===== src/rtl/cbb_ecc_dec_pipe.sv =====
// Pipelined SECDED decoder with valid/ready flow control, saturating error
// counters and a first-error log. ecc_en=0 passes raw data with no flags.
module cbb_ecc_dec_pipe #(
  parameter int DW    = 32,
  parameter int EW    = 7,
  parameter int PIPE  = 1,
  parameter int CNT_W = 16
) (
  input  logic                 clk,
  input  logic                 rst_n,
  input  logic                 ecc_en,
  input  logic                 in_vld,
  output logic                 in_rdy,
  input  logic [DW+EW-1:0]     din,
  output logic                 out_vld,
  input  logic                 out_rdy,
  output logic [DW-1:0]        dout,
  output logic                 sec,
  output logic                 ded,
  output logic [EW-2:0]        syn,
  output logic [CNT_W-1:0]     sec_cnt,
  output logic [CNT_W-1:0]     ded_cnt,
  input  logic                 clr_cnt,
  output logic                 log_vld,
  output logic                 log_ded,
  output logic [EW-2:0]        log_syn,
  output logic                 log_ovf,
  input  logic                 clr_log
);

  if (PIPE != 1 && PIPE != 2) begin : gBadPipe
    $error("cbb_ecc_dec_pipe: PIPE must be 1 or 2");
  end
  if ((1 << (EW - 1)) < DW + EW) begin : gBadEw
    $error("cbb_ecc_dec_pipe: EW too small for DW");
  end

  // Hamming position of data bit idx: the idx-th non-power-of-two position.
  function automatic logic [EW-2:0] dataPos(input int idx);
    int            cnt;
    logic [EW-2:0] res;
    cnt = 0;
    res = '0;
    for (int p = 3; p < (1 << (EW - 1)); p++) begin
      if ((p & (p - 1)) != 0) begin
        if (cnt == idx) res = p[EW-2:0];
        cnt++;
      end
    end
    return res;
  endfunction

  logic [DW-1:0] inData;
  logic [EW-2:0] inChk;
  logic [EW-2:0] inSyn;
  logic          inPar;

  assign inData = din[DW-1:0];
  assign inChk  = din[DW+EW-2:DW];
  assign inPar  = ^din;

  always_comb begin
    inSyn = inChk;
    for (int i = 0; i < DW; i++) begin
      if (inData[i]) inSyn = inSyn ^ dataPos(i);
    end
  end

  logic          outVld_q;
  logic          outAdv;
  logic          aVld;
  logic          aEn;
  logic          aPar;
  logic [DW-1:0] aData;
  logic [EW-2:0] aSyn;

  assign outAdv = !outVld_q || out_rdy;

  if (PIPE == 2) begin : gStage1
    logic          s1Vld_q;
    logic          s1En_q;
    logic          s1Par_q;
    logic [DW-1:0] s1Data_q;
    logic [EW-2:0] s1Syn_q;

    always_ff @(posedge clk or negedge rst_n) begin
      if (!rst_n) begin
        s1Vld_q  <= 1'b0;
        s1En_q   <= 1'b0;
        s1Par_q  <= 1'b0;
        s1Data_q <= '0;
        s1Syn_q  <= '0;
      end else if (in_rdy) begin
        s1Vld_q <= in_vld;
        if (in_vld) begin
          s1En_q   <= ecc_en;
          s1Par_q  <= inPar;
          s1Data_q <= inData;
          s1Syn_q  <= inSyn;
        end
      end
    end

    assign in_rdy = !s1Vld_q || outAdv;
    assign aVld   = s1Vld_q;
    assign aEn    = s1En_q;
    assign aPar   = s1Par_q;
    assign aData  = s1Data_q;
    assign aSyn   = s1Syn_q;
  end else begin : gNoStage1
    assign in_rdy = outAdv;
    assign aVld   = in_vld;
    assign aEn    = ecc_en;
    assign aPar   = inPar;
    assign aData  = inData;
    assign aSyn   = inSyn;
  end

  // Odd overall parity means one flipped bit; only data positions get repaired.
  logic [DW-1:0] fixData;
  logic          fixSec;
  logic          fixDed;
  logic [EW-2:0] fixSyn;

  always_comb begin
    fixData = aData;
    fixSec  = 1'b0;
    fixDed  = 1'b0;
    fixSyn  = '0;
    if (aEn) begin
      fixSyn = aSyn;
      if (aPar) begin
        fixSec = 1'b1;
        for (int i = 0; i < DW; i++) begin
          if (aSyn == dataPos(i)) fixData[i] = ~aData[i];
        end
      end else if (aSyn != '0) begin
        fixDed = 1'b1;
      end
    end
  end

  logic [DW-1:0] dout_q;
  logic          sec_q;
  logic          ded_q;
  logic [EW-2:0] syn_q;

  always_ff @(posedge clk or negedge rst_n) begin
    if (!rst_n) begin
      outVld_q <= 1'b0;
      dout_q   <= '0;
      sec_q    <= 1'b0;
      ded_q    <= 1'b0;
      syn_q    <= '0;
    end else if (outAdv) begin
      outVld_q <= aVld;
      if (aVld) begin
        dout_q <= fixData;
        sec_q  <= fixSec;
        ded_q  <= fixDed;
        syn_q  <= fixSyn;
      end
    end
  end

  logic             xfer;
  logic [CNT_W-1:0] secCnt_q, secCnt_d;
  logic [CNT_W-1:0] dedCnt_q, dedCnt_d;
  logic             logVld_q, logVld_d;
  logic             logDed_q, logDed_d;
  logic [EW-2:0]    logSyn_q, logSyn_d;
  logic             logOvf_q, logOvf_d;

  assign xfer = outVld_q && out_rdy;

  always_comb begin
    secCnt_d = secCnt_q;
    dedCnt_d = dedCnt_q;
    if (clr_cnt) begin
      secCnt_d = '0;
      dedCnt_d = '0;
    end else if (xfer) begin
      if (sec_q && secCnt_q != '1) secCnt_d = secCnt_q + 1'b1;
      if (ded_q && dedCnt_q != '1) dedCnt_d = dedCnt_q + 1'b1;
    end
  end

  always_comb begin
    logVld_d = logVld_q;
    logDed_d = logDed_q;
    logSyn_d = logSyn_q;
    logOvf_d = logOvf_q;
    if (clr_log) begin
      logVld_d = 1'b0;
      logDed_d = 1'b0;
      logSyn_d = '0;
      logOvf_d = 1'b0;
    end else if (xfer && (sec_q || ded_q)) begin
      if (!logVld_q) begin
        logVld_d = 1'b1;
        logDed_d = ded_q;
        logSyn_d = syn_q;
      end else begin
        logOvf_d = 1'b1;
      end
    end
  end

  always_ff @(posedge clk or negedge rst_n) begin
    if (!rst_n) begin
      secCnt_q <= '0;
      dedCnt_q <= '0;
      logVld_q <= 1'b0;
      logDed_q <= 1'b0;
      logSyn_q <= '0;
      logOvf_q <= 1'b0;
    end else begin
      secCnt_q <= secCnt_d;
      dedCnt_q <= dedCnt_d;
      logVld_q <= logVld_d;
      logDed_q <= logDed_d;
      logSyn_q <= logSyn_d;
      logOvf_q <= logOvf_d;
    end
  end

  assign out_vld = outVld_q;
  assign dout    = dout_q;
  assign sec     = sec_q;
  assign ded     = ded_q;
  assign syn     = syn_q;
  assign sec_cnt = secCnt_q;
  assign ded_cnt = dedCnt_q;
  assign log_vld = logVld_q;
  assign log_ded = logDed_q;
  assign log_syn = logSyn_q;
  assign log_ovf = logOvf_q;

endmodule


===== config.mk =====
export PLATFORM = asap7
export DESIGN_NAME = cbb_ecc_dec_pipe
export DESIGN_NICKNAME = d
export VERILOG_FILES = /design/src/rtl/cbb_ecc_dec_pipe.sv
export SDC_FILE = /design/constraint.sdc
export NUM_CORES = 1
export LEC_CHECK = 0
export ABC_CLOCK_PERIOD_IN_PS = 550
export BUFFER_PORTS_ARGS = -buffer_cell BUFx2_ASAP7_75t_R
export CAP_MARGIN = 15
export CORE_MARGIN = 1.5
export CORE_UTILIZATION = 56
export CORNER = TC
export CTS_CLUSTER_SIZE = 16
export DETAILED_ROUTE_END_ITERATION = 8
export GPL_ROUTABILITY_DRIVEN = 0
export GPL_TIMING_DRIVEN = 0
export PLACE_DENSITY = 0.82
export SLEW_MARGIN = 15
export SYNTH_ARGS = -nofsm -noshare
export SYNTH_HDL_FRONTEND = slang
export SYNTH_SLANG_ARGS = --single-unit
export TNS_END_PERCENT = 30

===== constraint.sdc =====
# times in ps, capacitances in fF
create_clock -name clk -period 550 [get_ports clk]
set_clock_uncertainty 10 [all_clocks]
set_input_delay 55 -clock clk [delete_from_list [all_inputs] [get_ports clk]]
set_output_delay 55 -clock clk [all_outputs]
set_load 2 [all_outputs]

==> results of run 1 <==
cell usage after synthesis (all sizes together):
library cell / count
AND5: 1
XNOR2: 72
AOI211: 1
OA21: 34
BUF: 23
OR4: 7
NOR2: 6
AOI21: 2
AND3: 42
XOR2: 45
OAI22: 12
DFFASRHQN: 82
OR3: 18
OR2: 10
OA211: 2
AO21: 37
TIEHI: 1
AND2: 15
INV: 86
AND4: 22
NAND2: 19
OR5: 3
OAI21: 10
where the power goes:
part           internal, mW  switching [mW]
clock network        0.0605          0.0609
logic                 0.179           0.211
registers             0.155          0.0134
total                 0.394           0.286
how the worst min path moves through the flow:
stage	startpoint	endpoint	slack (ps)	cells past startpoint
floorplan	rst_n	ded$_DFFE_PN0P_	24	0
global placement	syn[2]$_DFFE_PN0P_	log_syn[2]$_DFFE_PN0P_	46	1
detailed placement	rst_n	ded_cnt[7]$_DFFE_PN0P_	40	1
CTS	rst_n	ded_cnt[7]$_DFFE_PN0P_	3	3
global route	rst_n	ded_cnt[7]$_DFFE_PN0P_	2	3
finish	rst_n	ded_cnt[7]$_DFFE_PN0P_	5	3
routing by layer:
layer / GRT usage, % / up-vias / wire, um
M1: - / 2104 / -
M2: 21.8 / 3068 / 594
M3: 18.9 / 481 / 834
M4: 3.27 / 72 / 228
M5: 2.54 / 0 / 54
M6: 0 / 0 / 0
M7: 0 / - / 0
worst max-delay path: cells and delay by family, from the launching register on:
| kind | cells | cell delay [ps] |
|---|---|---|
| flops | 1 | 85 |
| buf+inv | 1 | 23 |
| simple gates | 6 | 234 |
| compound gates | 1 | 43 |
| xor+xnor | 1 | 24 |
cells in the final DEF (no fill, tap or decap), types with 8 or more instances in the layout:
master       Yosys  layout
TIEHIx1          1      82
AND2x2          14      14
OAI22x1         12      12
NAND2x1         19      19
AO21x1          37      37
AND4x1          22      22
DFFASRHQNx1     82      82
AND3x1          42      42
OA21x2          34      34
BUFx4            0       9
XNOR2x2         64      64
OAI21x1         10      10
INVx1           86      86
XOR2x2          16      16
OR2x2           10      10
XOR2x1          29      29
BUFx2           17     148
XNOR2x1          8       8
OR3x1           18      18
cell type report:
type,instances,area [um2],area share [%]
well taps,86,2.51,2.56
repair buffers,133,10.3,10.6
inverters,86,3.76,3.85
clock inverters,2,0.190,0.194
tie cells,82,3.59,3.67
multi-input cells,358,42.7,43.6
flip-flops and latches,82,31.1,31.8
plain buffers,23,1.94,1.98
clock buffers,14,1.75,1.79
state kept, by name, summed over array words and instances (netlist names):
register / cells
syn: 6
out_vld: 1
sec: 1
ded_cnt: 16
log_ded: 1
sec_cnt: 16
log_vld: 1
log_ovf: 1
ded: 1
dout: 32
log_syn: 6
logic make-up (layout without fill, tap and decap cells):
| kind of cell | Yosys count | in the layout |
|---|---|---|
| AO/OA/AOI/OAI | 98 | 98 |
| XOR/XNOR | 117 | 117 |
| buffers and inverters | 109 | 258 |
| flip-flops | 82 | 82 |
| other | 1 | 82 |
| AND/OR/NAND/NOR | 143 | 143 |
repair_timing:
item                      in CTS  in global routing
hold buffers                   4                  0
hold endpoints to repair      58                  0
setup buffers                  0                  0
per-stage QoR:
| stage | total power [mW] | hold slack (ps) | setup slack, ps |
|---|---|---|---|
| floorplan | 0.483 | 23.8 | 148 |
| global placement | 0.551 | 46.3 | 128 |
| detailed placement | 0.559 | 39.9 | 121 |
| CTS | 0.678 | 2.90 | 118 |
| global route | 0.703 | 2.36 | 102 |
| finish | 0.680 | 5.22 | 115 |
==> run summary, run 1 <==
status: finished clean
Cell Chain, Critical Path: OR5x1 -> OR3x1 -> OR4x1 -> OAI21x1 -> OR2x2 -> BUFx3 -> OR5x1 -> XNOR2x2 -> AND2x4
root buf cell: BUFx4
crit path DAT: 477 ps
Yosys reg bits: 82
Final Hold Viols: 0
# diodes: 0
RSZ-0062 raised after global routing: no
vias: 5725
critical path's largest stage delay: 85 ps
gr usage total: 9.51%
critical path class: flip-flop to flip-flop
Period Utilization, post-route: 79.1%
crit end category: flip-flop
Netlist Area Pre-Place: 79.5 um2
row cnt: 43
R2R Path End: ded_cnt[7]$_DFFE_PN0P_
R2R setup slack: 115 ps
Critical Path RT: 591 ps
vias in the first global route: 5380
die area: 222 um2
vias per std cell: 6.61
Yosys cell types: 28
die width: 14.9 um
GRT overflow: 0
initial core utilization: 57.6%
clock buffer depth: 2
slowest CP cell: DFFASRHQNx1
fraction of the mapped netlist area in compound gates: 12.9%
Mapped Cells: 550
Yosys top cell by area: DFFASRHQNx1
CTS resizes: 0
drt initial violations: 126
pin count of the biggest net entering global routing: 41
dpl cell area: 95.6 um2
routed wire length per instance: 1.98 um
FILL cells: 674
largest family of logic cells by synthesized area: XOR/XNOR gates
worst-margin pin slew: 70.2 ps
Max Clock Freq: 2300 MHz
Die H: 14.9 um
total CTS buffers: 9
antenna viol nets, final: 0
Crit Path Max Fanout: 9
drt drc: 0
largest cells by area after synthesis: DFFASRHQNx1, XNOR2x2, XOR2x1
placed insts: 846
R2R depth: 9
wirelength, routed: 1710 um
Slew Viols, Final: 0
Startpoint Class: flip-flop
setup TNS: 0 ps
first-pass GRT wire length: 2750 um
Core ar.: 138 um2
CTS tree: done
drt first pass iters: 3
Post-Layout Cell Count: 866
ratio of cells with drive above 1 in the final layout: 40.1%
CP startpoint: ded_cnt[3]$_DFFE_PN0P_
max cap viols: 0
syn_area_per_cell: 0.145 um2
top cell type's share of synthesized area: 39.1%
yosys warns: 1
P_leak: 70.3 nW
CP most frequent cell: OR5x1
fin nets: 821
Critical Path End: ded_cnt[7]$_DFFE_PN0P_
fin crit period: 435 ps
HP Class: primary input to asynchronous set/reset pin
post-synthesis sequential area ratio: 39.1%
simple-gate share of the synthesized area: 16.5%
post-layout util: 70.9%
Adder-Cell Fraction of Synth Area: 0%
power density over the cells: 6950 nW/um2
input/output buffers: 127
I/O pin count: 129
XOR/XNOR Fraction of Synth Area: 24.3%
Slew HR: 78.1%
H-tree Lvls: 3
R2R Path Start: ded_cnt[3]$_DFFE_PN0P_
later-pin clock latency in the skew report: 65 ps
Sink Count: 82
P&R area growth vs syn: 23.0%
Final HPWL DP: 1420 um
Clock transition at path regs: 25 ps
worst vdd ir: 4.97 mV
# setup viols final: 0
post-route cell area: 97.8 um2
Note: power is estimated with default switching activity, not from simulation.
==> run 2: changes to the inputs <==
--- a/config.mk
+++ b/config.mk
@@ -5,17 +5,18 @@
 export SDC_FILE = /design/constraint.sdc
 export NUM_CORES = 1
 export LEC_CHECK = 0
-export ABC_CLOCK_PERIOD_IN_PS = 550
+export ABC_AREA = 1
+export ABC_CLOCK_PERIOD_IN_PS = 363
 export BUFFER_PORTS_ARGS = -buffer_cell BUFx2_ASAP7_75t_R
 export CAP_MARGIN = 15
 export CORE_MARGIN = 1.5
-export CORE_UTILIZATION = 56
+export CORE_UTILIZATION = 52
 export CORNER = TC
 export CTS_CLUSTER_SIZE = 16
 export DETAILED_ROUTE_END_ITERATION = 8
 export GPL_ROUTABILITY_DRIVEN = 0
 export GPL_TIMING_DRIVEN = 0
-export PLACE_DENSITY = 0.82
+export PLACE_DENSITY = 0.79
 export SLEW_MARGIN = 15
 export SYNTH_ARGS = -nofsm -noshare
 export SYNTH_HDL_FRONTEND = slang
==> constraint.sdc (replaced) <==
# times in ps, capacitances in fF
create_clock -name clk -period 363 [get_ports clk]
set_clock_uncertainty 10 [all_clocks]
set_input_delay 36.3 -clock clk [delete_from_list [all_inputs] [get_ports clk]]
set_output_delay 36.3 -clock clk [all_outputs]
set_load 2 [all_outputs]
==> run 2 against run 1 <==
Effect of this change:
- routed wire length up 10%
- cell area up 14%
- via count up 8.4%
- hold slack got worse by 2.2 ps
- first-iteration DRC count is 33% lower
- utilization fell by 5.0 points
- clock-buffer cell count down 4
==> run summary, run 2 <==
status: finished clean
Pint: 550 uW
later-pin clock latency in the skew report: 66 ps
Die H: 16.1 um
R2R setup slack: 7 ps
die area: 259 um2
worst vdd ir: 2.78 mV
Async SR Flop Fraction: 100%
largest cells by area after synthesis: DFFASRHQNx1, XOR2x2, NAND2x1
crit end category: flip-flop
Mapped Cells: 643
Yosys reg bits: 82
I/O pin count: 129
RSZ-0062 raised after global routing: yes
top cell type's share of synthesized area: 34.9%
Max Clock Freq: 2810 MHz
combinational share of power: 59.6%
Critical Path RT: 398 ps
Global Route M4 Usage: 3.17%
Slew Viols, Final: 0
Final Hold Slack: 2.98 ps
DP Worst Slack: -59.4 ps
most frequent cells in the layout: BUFx2, INVx1, XOR2x2, DFFASRHQNx1, TIEHIx1
HP Class: primary input to flip-flop
worst setup margin: 6.65 ps
post-route cell area: 112 um2
placed insts: 950
clock buffer depth: 2
power density over the cells: 9150 nW/um2
Period Utilization, post-route: 98.2%
most frequent cells after synthesis: INVx1, XOR2x2, DFFASRHQNx1
vias in the first global route: 5996
row cnt: 48
yosys warns: 1
critical path class: primary input to flip-flop
Post-Layout Cell Count: 1016
gr usage total: 8.90%
max cap viols: 0
Clk pwr share: 16.1%
Core ar.: 169 um2
pin count of the biggest net entering global routing: 33
Crit Path Max Fanout: 5
die width: 16.1 um
grt M3 use: 18.8%
total CTS buffers: 9
# setup viols final: 0
initial core utilization: 52.6%
drt drc: 0
M2 Track Usage GR: 18.7%
syn_area_per_cell: 0.139 um2
drt initial violations: 85
sequential power share: 24.2%
post-synthesis sequential area ratio: 34.9%
CTS tree: done
vias per std cell: 6.11
number of flip-flops in the largest register: 32
P_leak: 79.8 nW
Startpoint Class: primary input
P&R area growth vs syn: 25.3%
fin crit period: 356 ps
crit path DAT: 392 ps
setup TNS: 0 ps
dpl cell area: 106 um2
sw frac: 46.1%
sw power: 471 uW
wirelength, routed: 1890 um
GRT overflow: 0
Sink Count: 82
main flop type after synthesis: DFFASRHQNx1
vias: 6205
Yosys top cell by area: DFFASRHQNx1
total power: 1.02 mW
ratio of cells with drive above 1 in the final layout: 39.8%
first-pass GRT wire length: 2970 um
H-tree Lvls: 3
Slew HR: 53.9%
Final HPWL DP: 1550 um
count leader, synth: INVx1
Yosys cell types: 32
drt first pass iters: 4
commonest non-fill, non-tap cell in the layout: BUFx2
layer with the highest usage: M3
post-layout util: 65.9%
worst-margin pin slew: 148 ps
fin nets: 962
Final Hold Viols: 0
Clock transition at path regs: 27 ps
routed wire length per instance: 1.86 um
# diodes: 0
antenna viol nets, final: 0
root buf cell: BUFx4
input/output buffers: 128
Netlist Area Pre-Place: 89.1 um2
[run 2: cell count changes after synthesis, moves of 15 or more]
cell	before	now
OA21x2	34	5
XNOR2x2	64	19
NAND3x1	0	15
AO21x1	37	18
AND4x1	22	2
AND3x1	42	23
NOR2x1	6	63
OAI21x1	10	34
XOR2x2	16	94
NAND2x1	19	64
AO22x1	0	15
XOR2x1	29	12
INVx1	86	117
[run 2: cell families after synthesis]
| group | share of synthesized area (%) |
|---|---|
| AO/OA/AOI/OAI | 11.9 |
| XOR/XNOR | 24.5 |
| buffers and inverters | 7.17 |
| flip-flops | 34.9 |
| other | 0.0491 |
| AND/OR/NAND/NOR | 21.6 |
[run 2: final timing paths]
path,startpoint,end,cells past startpoint
hold / removal,din[12],dout[12]$_DFFE_PN0P_,4
setup reg to reg,ded_cnt[0]$_DFFE_PN0P_,ded_cnt[1]$_DFFE_PN0P_,10
setup / recovery,din[24],dout[28]$_DFFE_PN0P_,13
max in group asynchronous,rst_n,ded_cnt[12]$_DFFE_PN0P_,5
hold reg to reg,dout[22]$_DFFE_PN0P_,dout[22]$_DFFE_PN0P_,1
min in group asynchronous,rst_n,sec_cnt[10]$_DFFE_PN0P_,5
[run 2: worst max-delay path: stages]
cell and delay (ps):
BUFx2 15, BUFx2 23, XOR2x2 47, XOR2x2 33
XOR2x2 35, XOR2x1 26, XOR2x2 36, NAND2x1 30
NOR2x1 34, INVx1 18, NOR2x1 14, XNOR2x2 29
OAI21x1 12
[run 2: power by group through the flow]
stage                     Clock (mW)  Sequential, mW  Combinational [mW]
after floorplan                    0           0.253               0.482
after global placement             0           0.254               0.583
after detailed placement           0           0.254               0.589
after CTS                      0.166           0.248               0.604
after global routing           0.176           0.249               0.637
final                          0.165           0.248               0.609
[run 2: metal layers]
metal  routed length [um]  vias to the layer above  part of all wire, %
M1                      -                     2404                    -
M2                    682                     3402                   36
M3                    956                      321                   51
M4                    175                       78                  9.3
M5                     70                        0                  3.7
M6                      0                        0                    0
M7                      0                        -                    0
[run 2: final cells by class]
type | count | area [um2]
plain buffers | 13 | 1.25
clock buffers | 10 | 1.12
clock inverters | 5 | 0.467
fillers | 936 | 57.7
inverters | 118 | 5.22
multi-input cells | 429 | 52.1
flip-flops and latches | 82 | 31.1
well taps | 96 | 2.80
tie cells | 82 | 3.59
repair buffers | 181 | 14.0
[run 2: repair_timing]
item                       CTS  global route
hold buffers                33             2
setup endpoints to repair   25            18
pin swaps                    4             6
setup buffers                7             9
hold endpoints to repair    58             2
gates resized for setup      7             5
==> run 3: changes to the inputs <==
--- a/config.mk
+++ b/config.mk
@@ -17,6 +17,7 @@
 export GPL_ROUTABILITY_DRIVEN = 0
 export GPL_TIMING_DRIVEN = 0
 export PLACE_DENSITY = 0.79
+export REMOVE_ABC_BUFFERS = 1
 export SLEW_MARGIN = 15
 export SYNTH_ARGS = -nofsm -noshare
 export SYNTH_HDL_FRONTEND = slang
==> run 3 against run 2 <==
Effect of this change:
- non-clock buffer count shrank 7
- power rose by 0.24%
- hold slack improved by 0.091 ps
- sequential share of layout area about the same
- worst setup slack lost 2.6 ps
- fmax fell by 0.72%
- clock-buffer cell count grew 2
- via count fell by 1.5%
- global-route usage down 0.19 points
- cell area about the same
- sequential power hardly changed
- highest routed layer unchanged
==> run summary, run 3 (synthesized netlist as in run 2, its figures left out) <==
Critical Path RT: 401 ps
FF/Latch Area: 31.1 um2
Startpoint Class: primary input
M2 wire length: 676 um
first-pass GRT wire length: 2950 um
Clk pwr share: 17.2%
vias per std cell: 6.05
fin nets: 955
Slew Viols, Final: 0
M4 wire len: 178 um
critical hold path startpoint: din[22]
later-pin clock latency in the skew report: 64 ps
RSZ-0062 raised after global routing: yes
gr usage total: 8.72%
dpl cell area: 105 um2
CTS tree: done
crit end category: flip-flop
crit path DAT: 397 ps
Sink Count: 82
drt first pass iters: 6
Core ar.: 169 um2
power density over the cells: 9170 nW/um2
I/O pin count: 129
worst-margin pin slew: 163 ps
GRT overflow: 0
critical path class: primary input to flip-flop
total CTS buffers: 9
vias in the first global route: 5733
Max Clock Freq: 2790 MHz
pin count of the biggest net entering global routing: 30
FILL cells: 873
initial core utilization: 52.6%
number of flip-flops in the largest register: 32
drt drc: 0
max cap viols: 0
combinational share of power: 58.6%
R2R Path End: sec_cnt[14]$_DFFE_PN0P_
sequential power share: 24.2%
drt initial violations: 123
R2R Path Start: sec_cnt[7]$_DFFE_PN0P_
DP Worst Slack: -79.7 ps
ratio of cells with drive above 1 in the final layout: 39.5%
H-tree Lvls: 3
Detail Route M3 WL: 931 um
commonest non-fill, non-tap cell in the layout: BUFx2
P&R area growth vs syn: 25.3%
hold path cells: 5
# diodes: 0
area of the multi-input gates: 51.9 um2
R2R depth: 8
sw frac: 45.8%
Period Utilization, post-route: 98.9%
die width: 16.1 um
Final Hold Slack: 3.07 ps
Pint: 555 uW
routed wire length per instance: 1.84 um
hold path endpoint: dout[22]$_DFFE_PN0P_
Final HPWL DP: 1470 um
row cnt: 48
root buf cell: BUFx4
Clock transition at path regs: 26 ps
post-route cell area: 112 um2
# setup viols final: 0
Slew HR: 49.1%
HP Class: primary input to flip-flop
worst vdd ir: 2.98 mV
input/output buffers: 128
wirelength, routed: 1860 um
Die H: 16.1 um
Crit Path Max Fanout: 7
P_leak: 79.4 nW
status: finished clean
antenna viol nets, final: 0
vias: 6113
sw power: 469 uW
most frequent cells in the layout: BUFx2, INVx1, XOR2x2, DFFASRHQNx1, TIEHIx1
clock buffer depth: 2
die area: 259 um2
worst setup margin: 4.07 ps
Final Hold Viols: 0
R2R setup slack: 7 ps
fin crit period: 359 ps
run 3: power groups by stage:
stage / Sequential, mW / Combinational, mW / Clock (mW)
after floorplan: 0.253 / 0.468 / 0
after global placement: 0.254 / 0.572 / 0
final: 0.248 / 0.600 / 0.176
after detailed placement: 0.254 / 0.581 / 0
after CTS: 0.248 / 0.597 / 0.180
after global routing: 0.250 / 0.628 / 0.189
run 3: final cells by class:
cell class	count	share of cell area, %
inverters	118	4.70
flip-flops and latches	82	27.8
multi-input cells	429	46.5
repair buffers	187	13.4
well taps	96	2.51
clock buffers	12	1.25
tie cells	82	3.21
clock inverters	4	0.522
run 3: per-stage QoR:
| step | power, mW | TNS [ps] | util [%] | instances |
|---|---|---|---|---|
| after floorplan | 0.721 | -4419 | - | 711 |
| after global placement | 0.826 | -7839 | 61.2 | 935 |
| after detailed placement | 0.835 | -2422 | 62.1 | 942 |
| after CTS | 1.03 | 0 | 65.4 | 1002 |
| after global routing | 1.07 | -17.5 | 65.9 | 1010 |
| final | 1.02 | 0 | 65.9 | 1010 |
run 3: per-layer routing:
layer / GRT usage [%] / up-vias / share of wire [%]
M7: 0 / - / 0
M6: 0 / 0 / 0
M5: 2.27 / 0 / 3.7
M4: 2.96 / 65 / 9.6
M3: 17.9 / 320 / 50
M2: 19.2 / 3338 / 36
M1: - / 2390 / -
run 3: worst max-delay path by stage:
stage | startpoint | to | slack, ps | cells past startpoint
finish | din[23] | dout[12]$_DFFE_PN0P_ | 4 | 13
global route | sec_cnt[2]$_DFFE_PN0P_ | sec_cnt[14]$_DFFE_PN0P_ | -4 | 10
detailed placement | sec_cnt[0]$_DFFE_PN0P_ | sec_cnt[15]$_DFFE_PN0P_ | -80 | 10
CTS | sec_cnt[1]$_DFFE_PN0P_ | sec_cnt[13]$_DFFE_PN0P_ | 0.8 | 13
floorplan | out_vld$_DFFE_PN0P_ | syn[0]$_DFFE_PN0P_ | -165 | 4
global placement | out_vld$_DFFE_PN0P_ | dout[27]$_DFFE_PN0P_ | -259 | 5
run 3: what timing repair did:
action	CTS	global route
hold buffers	37	0
hold endpoints to repair	57	0
setup endpoints to repair	28	20
setup buffers	7	8
pin swaps	3	6
gates resized for setup	7	6
run 3: worst max-delay path, stage by stage:
cell and delay (ps):
BUFx2 20, XOR2x2 36, XOR2x1 32, XOR2x2 43, XNOR2x1 28, NOR2x1 15, OAI21x1 25, AOI21x1 49
INVx2 29, NOR2x1 20, XNOR2x1 24, OAI21x1 12, BUFx2 23
